`src/rtl/ram_initiator.sv`:
```
// Request/response front end for a registered single-port RAM, with a
// background sequential scan reader that yields to host traffic.
module ram_initiator #(
  parameter int unsigned ADDR_W   = 5,
  parameter int unsigned DATA_W   = 4,
  parameter int unsigned SCAN_DIV = 8
) (
  input  logic              clk,
  input  logic              reset,
  input  logic              req_valid,
  output logic              req_ready,
  input  logic              req_we,
  input  logic [ADDR_W-1:0] req_addr,
  input  logic [DATA_W-1:0] req_data,
  input  logic              scan_en,
  output logic              rsp_valid,
  output logic [ADDR_W-1:0] rsp_addr,
  output logic [DATA_W-1:0] rsp_data,
  output logic              rsp_scan,
  output logic [ADDR_W-1:0] ram_addr,
  output logic [DATA_W-1:0] ram_din,
  output logic              ram_we,
  input  logic [DATA_W-1:0] ram_dout
);

  localparam int unsigned CntW = (SCAN_DIV > 2) ? $clog2(SCAN_DIV) : 1;
  localparam logic [CntW-1:0] CntMax = CntW'(SCAN_DIV - 1);

  typedef enum logic [1:0] {StIdle, StWrite, StRead, StWait} state_e;

  state_e            state_q, state_d;
  logic [ADDR_W-1:0] addr_q, addr_d;
  logic [DATA_W-1:0] data_q, data_d;
  logic              src_q, src_d;
  logic [ADDR_W-1:0] ptr_q, ptr_d;
  logic [CntW-1:0]   cnt_q, cnt_d;
  logic              pend_q, pend_d;
  logic              rsp_valid_q, rsp_valid_d;
  logic [ADDR_W-1:0] rsp_addr_q, rsp_addr_d;
  logic [DATA_W-1:0] rsp_data_q, rsp_data_d;
  logic              rsp_scan_q, rsp_scan_d;
  logic              accept, scan_issue;

  assign req_ready  = (state_q == StIdle) && reset;
  assign ram_we     = (state_q == StWrite) && reset;
  assign ram_addr   = addr_q;
  assign ram_din    = data_q;
  assign rsp_valid  = rsp_valid_q;
  assign rsp_addr   = rsp_addr_q;
  assign rsp_data   = rsp_data_q;
  assign rsp_scan   = rsp_scan_q;

  assign accept     = req_valid && req_ready;
  // Host traffic always wins; a scan only goes out on an otherwise empty idle cycle.
  assign scan_issue = (state_q == StIdle) && pend_q && !req_valid;

  always_comb begin
    state_d     = state_q;
    addr_d      = addr_q;
    data_d      = data_q;
    src_d       = src_q;
    ptr_d       = ptr_q;
    cnt_d       = cnt_q;
    pend_d      = pend_q;
    rsp_valid_d = 1'b0;
    rsp_addr_d  = rsp_addr_q;
    rsp_data_d  = rsp_data_q;
    rsp_scan_d  = rsp_scan_q;

    unique case (state_q)
      StIdle: begin
        if (accept) begin
          addr_d  = req_addr;
          data_d  = req_data;
          src_d   = 1'b0;
          state_d = req_we ? StWrite : StRead;
        end else if (scan_issue) begin
          addr_d  = ptr_q;
          src_d   = 1'b1;
          ptr_d   = ptr_q + 1'b1;
          state_d = StRead;
        end
      end
      StWrite: state_d = StIdle;
      StRead:  state_d = StWait;
      StWait: begin
        state_d     = StIdle;
        rsp_valid_d = 1'b1;
        rsp_addr_d  = addr_q;
        rsp_data_d  = ram_dout;
        rsp_scan_d  = src_q;
      end
      default: state_d = StIdle;
    endcase

    // A new trigger on the issuing edge re-arms pending rather than being lost.
    if (!scan_en) begin
      cnt_d  = '0;
      pend_d = 1'b0;
    end else begin
      if (scan_issue) pend_d = 1'b0;
      if (cnt_q == CntMax) begin
        cnt_d  = '0;
        pend_d = 1'b1;
      end else begin
        cnt_d = cnt_q + 1'b1;
      end
    end
  end

  always_ff @(posedge clk) begin
    if (!reset) begin
      state_q     <= StIdle;
      addr_q      <= '0;
      data_q      <= '0;
      src_q       <= 1'b0;
      ptr_q       <= '0;
      cnt_q       <= '0;
      pend_q      <= 1'b0;
      rsp_valid_q <= 1'b0;
      rsp_addr_q  <= '0;
      rsp_data_q  <= '0;
      rsp_scan_q  <= 1'b0;
    end else begin
      state_q     <= state_d;
      addr_q      <= addr_d;
      data_q      <= data_d;
      src_q       <= src_d;
      ptr_q       <= ptr_d;
      cnt_q       <= cnt_d;
      pend_q      <= pend_d;
      rsp_valid_q <= rsp_valid_d;
      rsp_addr_q  <= rsp_addr_d;
      rsp_data_q  <= rsp_data_d;
      rsp_scan_q  <= rsp_scan_d;
    end
  end

endmodule

```
`config.mk`:
```
export PLATFORM = asap7
export DESIGN_NAME = ram_initiator
export DESIGN_NICKNAME = d
export VERILOG_FILES = /design/src/rtl/ram_initiator.sv
export SDC_FILE = /design/constraint.sdc
export NUM_CORES = 1
export LEC_CHECK = 0
export BUFFER_PORTS_ARGS = -buffer_cell BUFx3_ASAP7_75t_R
export CAP_MARGIN = 20
export CORE_AREA = 1.2 1.2 5.8 10.4
export CORNER = WC
export CTS_CLUSTER_SIZE = 20
export DETAILED_ROUTE_END_ITERATION = 8
export DIE_AREA = 0 0 7 11.6
export MAX_ROUTING_LAYER = M5
export PLACE_DENSITY = 0.77
export SLEW_MARGIN = 25
export SYNTH_ARGS = -nofsm -noshare
export SYNTH_HDL_FRONTEND = slang
export SYNTH_SLANG_ARGS = --single-unit
export TNS_END_PERCENT = 10
```
`constraint.sdc`:
```
# times in ps, capacitances in fF
create_clock -name clk -period 360 [get_ports clk]
set_input_delay 0 -clock clk [delete_from_list [all_inputs] [get_ports clk]]
set_output_delay 0 -clock clk [all_outputs]
set_load 5 [all_outputs]
```
==> results of run 1 <==
==> sequential cells by signal, indices dropped and copies added, names as in the netlist <==
name and cells:
rsp_scan 1, pend_q 1, rsp_valid 1, src_q 1
rsp_addr 5, ram_din 4, ptr_q 5, state_q 2
cnt_q 3, ram_addr 5, rsp_data 4
==> layer usage <==
layer	up-vias	part of all wire, %	wire length [microns]
M1	639	-	-
M2	806	34	133
M3	73	55	216
M4	31	5.3	21
M5	0	6.1	24
M6	0	0	0
M7	-	0	0
==> worst min-delay path by stage <==
stage                                    endpoint  slack [ps]
after floorplan               pend_q$_SDFFE_PN0P_           4
after global placement        pend_q$_SDFFE_PN0P_          33
after detailed placement      pend_q$_SDFFE_PN0P_          34
after CTS                     cnt_q[0]$_SDFF_PP0_         0.4
after global routing      ram_din[1]$_SDFFE_PN0P_         0.2
final                     ram_din[1]$_SDFFE_PN0P_           4
==> cell families after synthesis <==
logic type | Yosys count | synth area share [%]
flip-flops | 32 | 44.8
AND/OR/NAND/NOR | 45 | 19.9
AO/OA/AOI/OAI | 33 | 17.4
buffers and inverters | 51 | 15.6
XOR/XNOR | 3 | 2.38
==> area by class of cell <==
cell class / instances / share of cell area, %
Sequential cell: 32 / 33.8
Multi-Input combinational cell: 81 / 30.0
Timing Repair Buffer: 73 / 21.4
Tap cell: 66 / 6.97
Inverter: 29 / 4.60
Clock buffer: 8 / 3.22
==> cells in the final DEF, fill, tap and decap left out, drive strengths merged <==
cell type  count
XOR2           1
AO21           5
OR3            7
BUF           81
AOI21          1
OR4            1
XNOR2          2
NAND2          9
AO32           6
AND3          13
OA211         13
INV           29
OR5            1
DFFHQN        32
AND2           5
NOR2           8
OAI21          3
OA21           5
AND4           1
==> per-stage QoR <==
step	worst slack, ps	hold slack, ps
2_1_floorplan	37.3	3.91
3_3_place_gp	39.6	32.9
3_5_place_dp	25.6	33.5
4_1_cts	4.00	0.417
5_1_grt	18.3	0.219
6_report	26.7	4.02
==> report_power, final <==
| group | internal (mW) | leakage, nW | switching [mW] | total, mW |
|---|---|---|---|---|
| Combinational | 0.0155 | 279 | 0.0160 | 0.0317 |
| Clock | 0.0331 | 15.1 | 0.0273 | 0.0605 |
| Sequential | 0.0867 | 83.0 | 0.00183 | 0.0887 |
==> timing repair <==
item,in CTS,in global routing
setup buffers,0,3
hold buffers,23,4
resized for setup,0,0
endpoints found under the setup margin,0,2
endpoints found under the hold margin,19,5
==> worst max-delay path, cell delays in order, from the launching register on <==
cell and delay (ps):
DFFHQNx1 99, BUFx3 41, NAND2x2 17, OR4x1 80, OAI21x1 25, AND3x2 43
==> metrics.txt, run 1 <==
min-delay src=req_data[1]; DR WL/cell=1.37 microns; M4 usage=1.93%; Total Nets Final=240; # setup viols final=0; DP HPWL=285 microns; share of layout cells above drive strength 1=49.3%; synthesized flop and latch total=32; Worst VDD drop=2.85 mV; worst path arrival time=385 ps; DR vias/cell=5.36; Placed Cells=251; sequential area share after synthesis=44.8%; CP endpoint=ptr_q[4]$_SDFFE_PN0P_; FF/Latch Area=9.33 sq um; GR Overflow Total=0; DRC violations left=0; vias in the first global route=1514; largest area contributor in the netlist=DFFHQNx1; Fin. Hold Viols=0; largest fanout on the critical path=4; CORE AREA=40.4 sq um; port bufs=39; vias=1549; power density over cell area=6550 nW/um^2; Synth top cells by count=DFFHQNx1, INVx1, BUFx2; top cell type's share of synthesized area=44.8%; Synth Instances=164; Final ANT Viol Nets=0; slew margin rel.=50.9%; GP Congestion=0.509; min Tclk post-route=333 ps; Syn Area/Cell=0.127 sq um; top-count cell post-synth=DFFHQNx1; Slew @ Worst Pin=157 ps; First-pass DRT Iterations=2; fin area=27.6 sq um; Cell Area, Synth=20.8 sq um; leakage=377 nW; row count=33; first-pass GRT wire length=652 microns; Clock Sinks=32; required time worst endpoint=412 ps; Max Cap Viol=0; antenna diode instance count=0; Root Buffer=BUFx2; Die Area=81.2 sq um; pin count of the biggest net entering global routing=34; RSZ-0062 raised after global routing=no; final std cells w/o fill=289; crit share post-route=92.6%; Layout Skew=9.48 ps; Hold Path Class=in -> reg; Worst-Skew Late Latency=77 ps; All-Layer GR Usage=8.04%; Fmax=3000 MHz; Worst Setup End Kind=flip-flop; Ports=40; Post-DP Area=24.5 sq um; final core area utilization=68.3%; grt peak-use layer=M3; top_reg_cell synth=DFFHQNx1; die height=11.6 microns; status=finished, final reports clean; M3 Track Usage GR=14.1%; area of the multi-input gates=8.27 sq um; Die W=7 microns; share of flip-flops with an asynchronous set or reset=0%; Synth Warn #=1; M2 GRT Util=10.6%; Unique masters post-synth=25; H-tree Lvls=2; Reg clk slew, reported paths=50 ps; worst r2r src=state_q[0]$_SDFFE_PN0P_; Total Power=181 uW; kind of critical path=reg -> reg; final wirelength=395 microns; final setup TNS=0 ps; Initial Util=51.6%; top cells by area, synth=DFFHQNx1, OA211x2, INVx1; reg-to-reg slack, setup=27 ps; CP startpoint=state_q[0]$_SDFFE_PN0P_; cts bufs inserted=5; Initial DRC Count=39; final slew viol count=0; Clock Tree Buf Depth=2; R2R depth=5; filler cell count=224; CTS tree=built; hold path cells=4; CP startpoint kind=flip-flop; FF-to-FF End=ptr_q[4]$_SDFFE_PN0P_; syn nets=182; Layout area overhead=32.4%
Note: power is estimated with default switching activity, not from simulation.
==> run 2: changes to the inputs <==
--- a/config.mk
+++ b/config.mk
@@ -6,14 +6,14 @@
 export NUM_CORES = 1
 export LEC_CHECK = 0
 export BUFFER_PORTS_ARGS = -buffer_cell BUFx3_ASAP7_75t_R
-export CAP_MARGIN = 20
-export CORE_AREA = 1.2 1.2 5.8 10.4
+export CAP_MARGIN = 5
+export CORE_AREA = 1.2 1.2 8 7.5
 export CORNER = WC
 export CTS_CLUSTER_SIZE = 20
 export DETAILED_ROUTE_END_ITERATION = 8
-export DIE_AREA = 0 0 7 11.6
+export DIE_AREA = 0 0 9.2 8.7
 export MAX_ROUTING_LAYER = M5
-export PLACE_DENSITY = 0.77
+export PLACE_DENSITY = 0.78
 export SLEW_MARGIN = 25
 export SYNTH_ARGS = -nofsm -noshare
 export SYNTH_HDL_FRONTEND = slang
==> run 2 against run 1 <==
Effect of this change: register-to-register slack worse by 11 ps; sequential share of layout area is 1.3 points higher; non-clock buffer count is 2 lower; largest cell class unchanged; setup slack worse by 11 ps; clock skew is 1.7 ps lower; critical path depth is 1 lower.
==> metrics.txt, run 2 (synthesis gave the netlist of run 1 again) <==
status=finished, final reports clean; antenna diode instance count=0; H-tree Lvls=2; Switching Fraction=26.4%; Max Cap Viol=0; CP startpoint kind=flip-flop; RSZ-0062 raised after global routing=no; Net Switching=44.9 uW; DR vias/cell=5.72; Root Buffer=BUFx2; hold worst-path end=ram_din[0]$_SDFFE_PN0P_; reg-to-reg slack, setup=16 ps; pin count of the biggest net entering global routing=34; largest fanout on the critical path=6; kind of critical path=reg -> reg; DRC violations left=0; R2R depth=4; filler cell count=218; GP Congestion=0.561; sequence of cells on the critical path=AND3x1 -> AO32x1 -> NOR2x1 -> OA21x2; Hold Path Class=in -> reg; final slew viol count=0; FF-to-FF End=ram_addr[1]$_SDFFE_PN0P_; Worst Setup End Kind=flip-flop; Initial Util=52.0%; final wirelength=385 microns; DR WL/cell=1.45 microns; GR Overflow Total=0; most frequent cells in the layout=BUFx3, BUFx2, DFFHQNx1; worst path arrival time=418 ps; Ports=40; die height=8.70 microns; Clock Sinks=32; DP HPWL=283 microns; required time worst endpoint=434 ps; row count=22; Slew @ Worst Pin=154 ps; Crit path largest cell delay=117 ps; Total Nets Final=238; cts bufs inserted=5; Layout area overhead=27.6%; first-pass GRT wire length=639 microns; Total Power=170 uW; leakage=370 nW; Initial DRC Count=26; Fin. Hold Viols=0; Die Area=80.0 sq um; crit share post-route=95.5%; Post-CTS Resized=0; commonest non-fill, non-tap cell in the layout=BUFx3; Die W=9.20 microns; critical path's slowest cell=DFFHQNx1; Worst VDD drop=2.27 mV; All-Layer GR Usage=7.94%; vias in the first global route=1533; final setup TNS=0 ps; port bufs=39; Worst-Skew Late Latency=75 ps; power density over cell area=6400 nW/um^2; vias=1516; worst r2r src=state_q[1]$_SDFFE_PN0P_; Clock Tree Buf Depth=2; Fmax=2910 MHz; clock share of power=29.6%; hold slack=4.61 ps; First-pass DRT Iterations=2; Layout Skew=7.77 ps; combinational power share=18.1%; CTS tree=built; Final ANT Viol Nets=0; Reg clk slew, reported paths=44 ps; Flop pwr share=52.3%; min Tclk post-route=344 ps; min-delay src=req_data[0]; share of layout cells above drive strength 1=48.9%; CORE AREA=40.1 sq um; internal power=125 uW; slew margin rel.=52.0%; # setup viols final=0; hold path cells=4
==> run 2: cell types whose count changed in the layout (fill, tap and decap cells not counted) <==
cell,previous run,this run
INVx3,0,1
BUFx10,2,1
BUFx2,37,38
BUFx3,41,39
BUFx4f,1,0
==> run 2: routing by layer <==
metal  wire length (microns)  GRT usage (%)  vias to the layer above
M2                       144           11.0                      783
M6                         0              -                        0
M4                        28           3.30                       33
M5                        24           3.05                        0
M3                       188           12.5                       65
M1                         -              -                      635
M7                         0              -                        -
==> run 2: power groups by stage <==
stage                     clock, mW  combinational [mW]  sequential (mW)
after detailed placement          0              0.0269           0.0927
after CTS                    0.0511              0.0302           0.0891
final                        0.0504              0.0308           0.0891
after global routing         0.0538              0.0321           0.0893
after global placement            0              0.0264           0.0926
after floorplan                   0              0.0211           0.0921
==> run 2: worst max-delay path by stage <==
stage	slack [ps]	endpoint	cells past startpoint	startpoint
final	16	ram_addr[1]$_SDFFE_PN0P_	4	state_q[1]$_SDFFE_PN0P_
after global routing	3	ram_addr[1]$_SDFFE_PN0P_	4	state_q[1]$_SDFFE_PN0P_
after CTS	13	ram_we	4	state_q[0]$_SDFFE_PN0P_
after detailed placement	23	ram_addr[1]$_SDFFE_PN0P_	4	state_q[1]$_SDFFE_PN0P_
after global placement	35	ram_addr[3]$_SDFFE_PN0P_	4	state_q[0]$_SDFFE_PN0P_
after floorplan	37	ptr_q[2]$_SDFFE_PN0P_	5	state_q[0]$_SDFFE_PN0P_
==> run 2: final cells by class <==
type                    instances  area (sq um)  area share (%)
flip-flops and latches         32          9.33            35.1
multi-input cells              81          8.27            31.1
clock inverters                 1        0.0729           0.274
clock buffers                   7         0.642            2.41
well taps                      44          1.28            4.82
repair buffers                 71          5.74            21.6
inverters                      29          1.27            4.77
==> run 2: critical path: cells and delay by family, from the launching register on <==
family,cells,cell delay [ps]
AOI/OAI and AO/OA,2,124
DFF,1,117
and+or+nand+nor,2,103
==> run 2: repair_timing <==
item	CTS	global route
endpoints found under the hold margin	18	2
endpoints found under the setup margin	0	1
setup buffers	0	1
hold buffers	23	2
==> run 2: through the flow <==
step	utilization, %	setup slack (ps)	instance area [sq um]	std cells
5_1_grt	66.4	3.13	26.6	265
6_report	66.4	16.1	26.6	265
4_1_cts	65.8	12.8	26.4	262
3_3_place_gp	59.9	35.2	24.0	231
3_5_place_dp	59.9	23.0	24.0	231
2_1_floorplan	-	37.3	20.8	164
==> run 3: changes to the inputs <==
--- a/config.mk
+++ b/config.mk
@@ -6,14 +6,14 @@
 export NUM_CORES = 1
 export LEC_CHECK = 0
 export BUFFER_PORTS_ARGS = -buffer_cell BUFx3_ASAP7_75t_R
-export CAP_MARGIN = 5
-export CORE_AREA = 1.2 1.2 8 7.5
+export CAP_MARGIN = 40
+export CORE_AREA = 1.2 1.2 7.7 7.3
 export CORNER = WC
 export CTS_CLUSTER_SIZE = 20
 export DETAILED_ROUTE_END_ITERATION = 8
-export DIE_AREA = 0 0 9.2 8.7
+export DIE_AREA = 0 0 8.9 8.5
 export MAX_ROUTING_LAYER = M5
-export PLACE_DENSITY = 0.78
+export PLACE_DENSITY = 0.83
 export SLEW_MARGIN = 25
 export SYNTH_ARGS = -nofsm -noshare
 export SYNTH_HDL_FRONTEND = slang
==> constraint.sdc (replaced) <==
# times in ps, capacitances in fF
create_clock -name clk -period 420 [get_ports clk]
set_input_delay 0 -clock clk [delete_from_list [all_inputs] [get_ports clk]]
set_output_delay 0 -clock clk [all_outputs]
set_load 5 [all_outputs]
==> run 3 against run 2 <==
Effect of this change: routed wire length down 3.6%; first-iteration DRC count is 7.7% higher; fmax decreased by 5.7%; cell area down 0.16%; total power down 9.5%; sequential cell count unchanged; register-to-register slack improved by 39 ps; clock-buffer cell count grew 1; global-route usage up 0.53 points.
==> metrics.txt, run 3 (synthesis gave the netlist of run 1 again) <==
fin area=26.6 sq um; vias in the first global route=1413; Initial DRC Count=28; sequence of cells on the critical path=AND3x1 -> BUFx2 -> NAND2x1 -> AND3x1 -> AO21x1 -> BUFx2; hold path cells=4; row count=22; filler cell count=190; Final ANT Viol Nets=0; kind of critical path=reg -> reg; Die W=8.90 microns; GP Congestion=0.578; final wirelength=371 microns; Root Buffer=BUFx2; largest fanout on the critical path=9; Max Cap Viol=0; CP delay by family, top=simple AND/OR/NAND/NOR gates; All-Layer GR Usage=8.47%; Layout area overhead=27.4%; final setup TNS=0 ps; port bufs=39; final slew viol count=0; crit share post-route=86.8%; CTS tree=built; post-place setup slack=84.0 ps; Crit path largest cell delay=127 ps; share of layout cells above drive strength 1=48.2%; status=finished, final reports clean; vias=1496; GR Overflow Total=0; RSZ-0062 raised after global routing=no; pin count of the biggest net entering global routing=35; die height=8.50 microns; critical path's slowest cell=DFFHQNx1; required time worst endpoint=483 ps; reg-to-reg slack, setup=55 ps; DRC violations left=0; Slew @ Worst Pin=109 ps; Layout Skew=7.14 ps; FF-to-FF End=ram_din[3]$_SDFFE_PN0P_; DP HPWL=275 microns; Clock Sinks=32; min-delay src=req_data[0]; FF/Latch Area=9.33 sq um; Hold Path Class=in -> reg; First-pass DRT Iterations=3; Ports=40; min Tclk post-route=365 ps; CP startpoint kind=flip-flop; slew margin rel.=65.8%; first-pass GRT wire length=614 microns; Worst-Skew Late Latency=76 ps; CORE AREA=38.2 sq um; worst path arrival time=428 ps; power density over cell area=5800 nW/um^2; Reg clk slew, reported paths=47 ps; most frequent cells in the layout=BUFx3, BUFx2, DFFHQNx1; leakage=372 nW; Clock Tree Buf Depth=2; hold worst-path end=ram_din[0]$_SDFFE_PN0P_; final worst-path setup slack=55.3 ps; final std cells w/o fill=262; Total Nets Final=235; # setup viols final=0; commonest non-fill, non-tap cell in the layout=BUFx3; DR WL/cell=1.42 microns; Fin. Hold Viols=0; Placed Cells=228; Worst VDD drop=2.28 mV; final core area utilization=69.6%; Initial Util=54.6%; DR vias/cell=5.71; Fmax=2740 MHz; area of the multi-input gates=8.27 sq um; Post-DP Area=23.8 sq um; worst path bufs/invs=2; worst r2r src=state_q[0]$_SDFFE_PN0P_; cts bufs inserted=5; H-tree Lvls=2; Worst Setup End Kind=flip-flop; # Post-CTS Setup Buffers=0; R2R depth=6; Die Area=75.7 sq um; antenna diode instance count=0
-- run 3: routing by layer --
layer	vias to the layer above	GRT usage, %	wire, microns
M4	26	2.96	39
M2	743	13.6	140
M3	98	12.3	165
M7	-	-	0
M6	0	-	0
M1	629	-	-
M5	0	2.95	25
-- run 3: through the flow --
stage               hold slack, ps  power [mW]
detailed placement            34.0       0.102
global route                  1.56       0.158
floorplan                     3.91      0.0971
global placement              32.6       0.102
finish                        5.56       0.154
CTS                         0.0428       0.155
-- run 3: power by group --
group,internal [mW],switching (mW),total (mW)
clock network,0.0284,0.0234,0.0518
registers,0.0744,0.00221,0.0767
logic,0.0126,0.0128,0.0256
-- run 3: worst max path at each step --
stage	from	end	slack [ps]	cells after the start
after floorplan	state_q[0]$_SDFFE_PN0P_	ptr_q[2]$_SDFFE_PN0P_	97	5
after global placement	state_q[0]$_SDFFE_PN0P_	ram_din[3]$_SDFFE_PN0P_	87	5
after detailed placement	state_q[0]$_SDFFE_PN0P_	ram_din[3]$_SDFFE_PN0P_	84	5
after CTS	state_q[0]$_SDFFE_PN0P_	ram_din[2]$_SDFFE_PN0P_	59	6
after global routing	state_q[0]$_SDFFE_PN0P_	ram_din[3]$_SDFFE_PN0P_	48	6
final	state_q[0]$_SDFFE_PN0P_	ram_din[3]$_SDFFE_PN0P_	55	6
-- run 3: repair_timing --
item,CTS,global route
gates resized for setup,0,0
endpoints found under the hold margin,24,0
hold buffers,26,0
-- run 3: cell type report --
cell class	instances	share of cell area, %
Clock buffer	8	3.35
Inverter	29	4.77
Multi-Input combinational cell	81	31.1
Sequential cell	32	35.1
Tap cell	44	4.83
Timing Repair Buffer	68	20.8
-- run 3: worst min-delay path, delay by kind of cell --
kind	cells	cell delay, ps
buffers and inverters	3	76
AO/OA/AOI/OAI	1	30
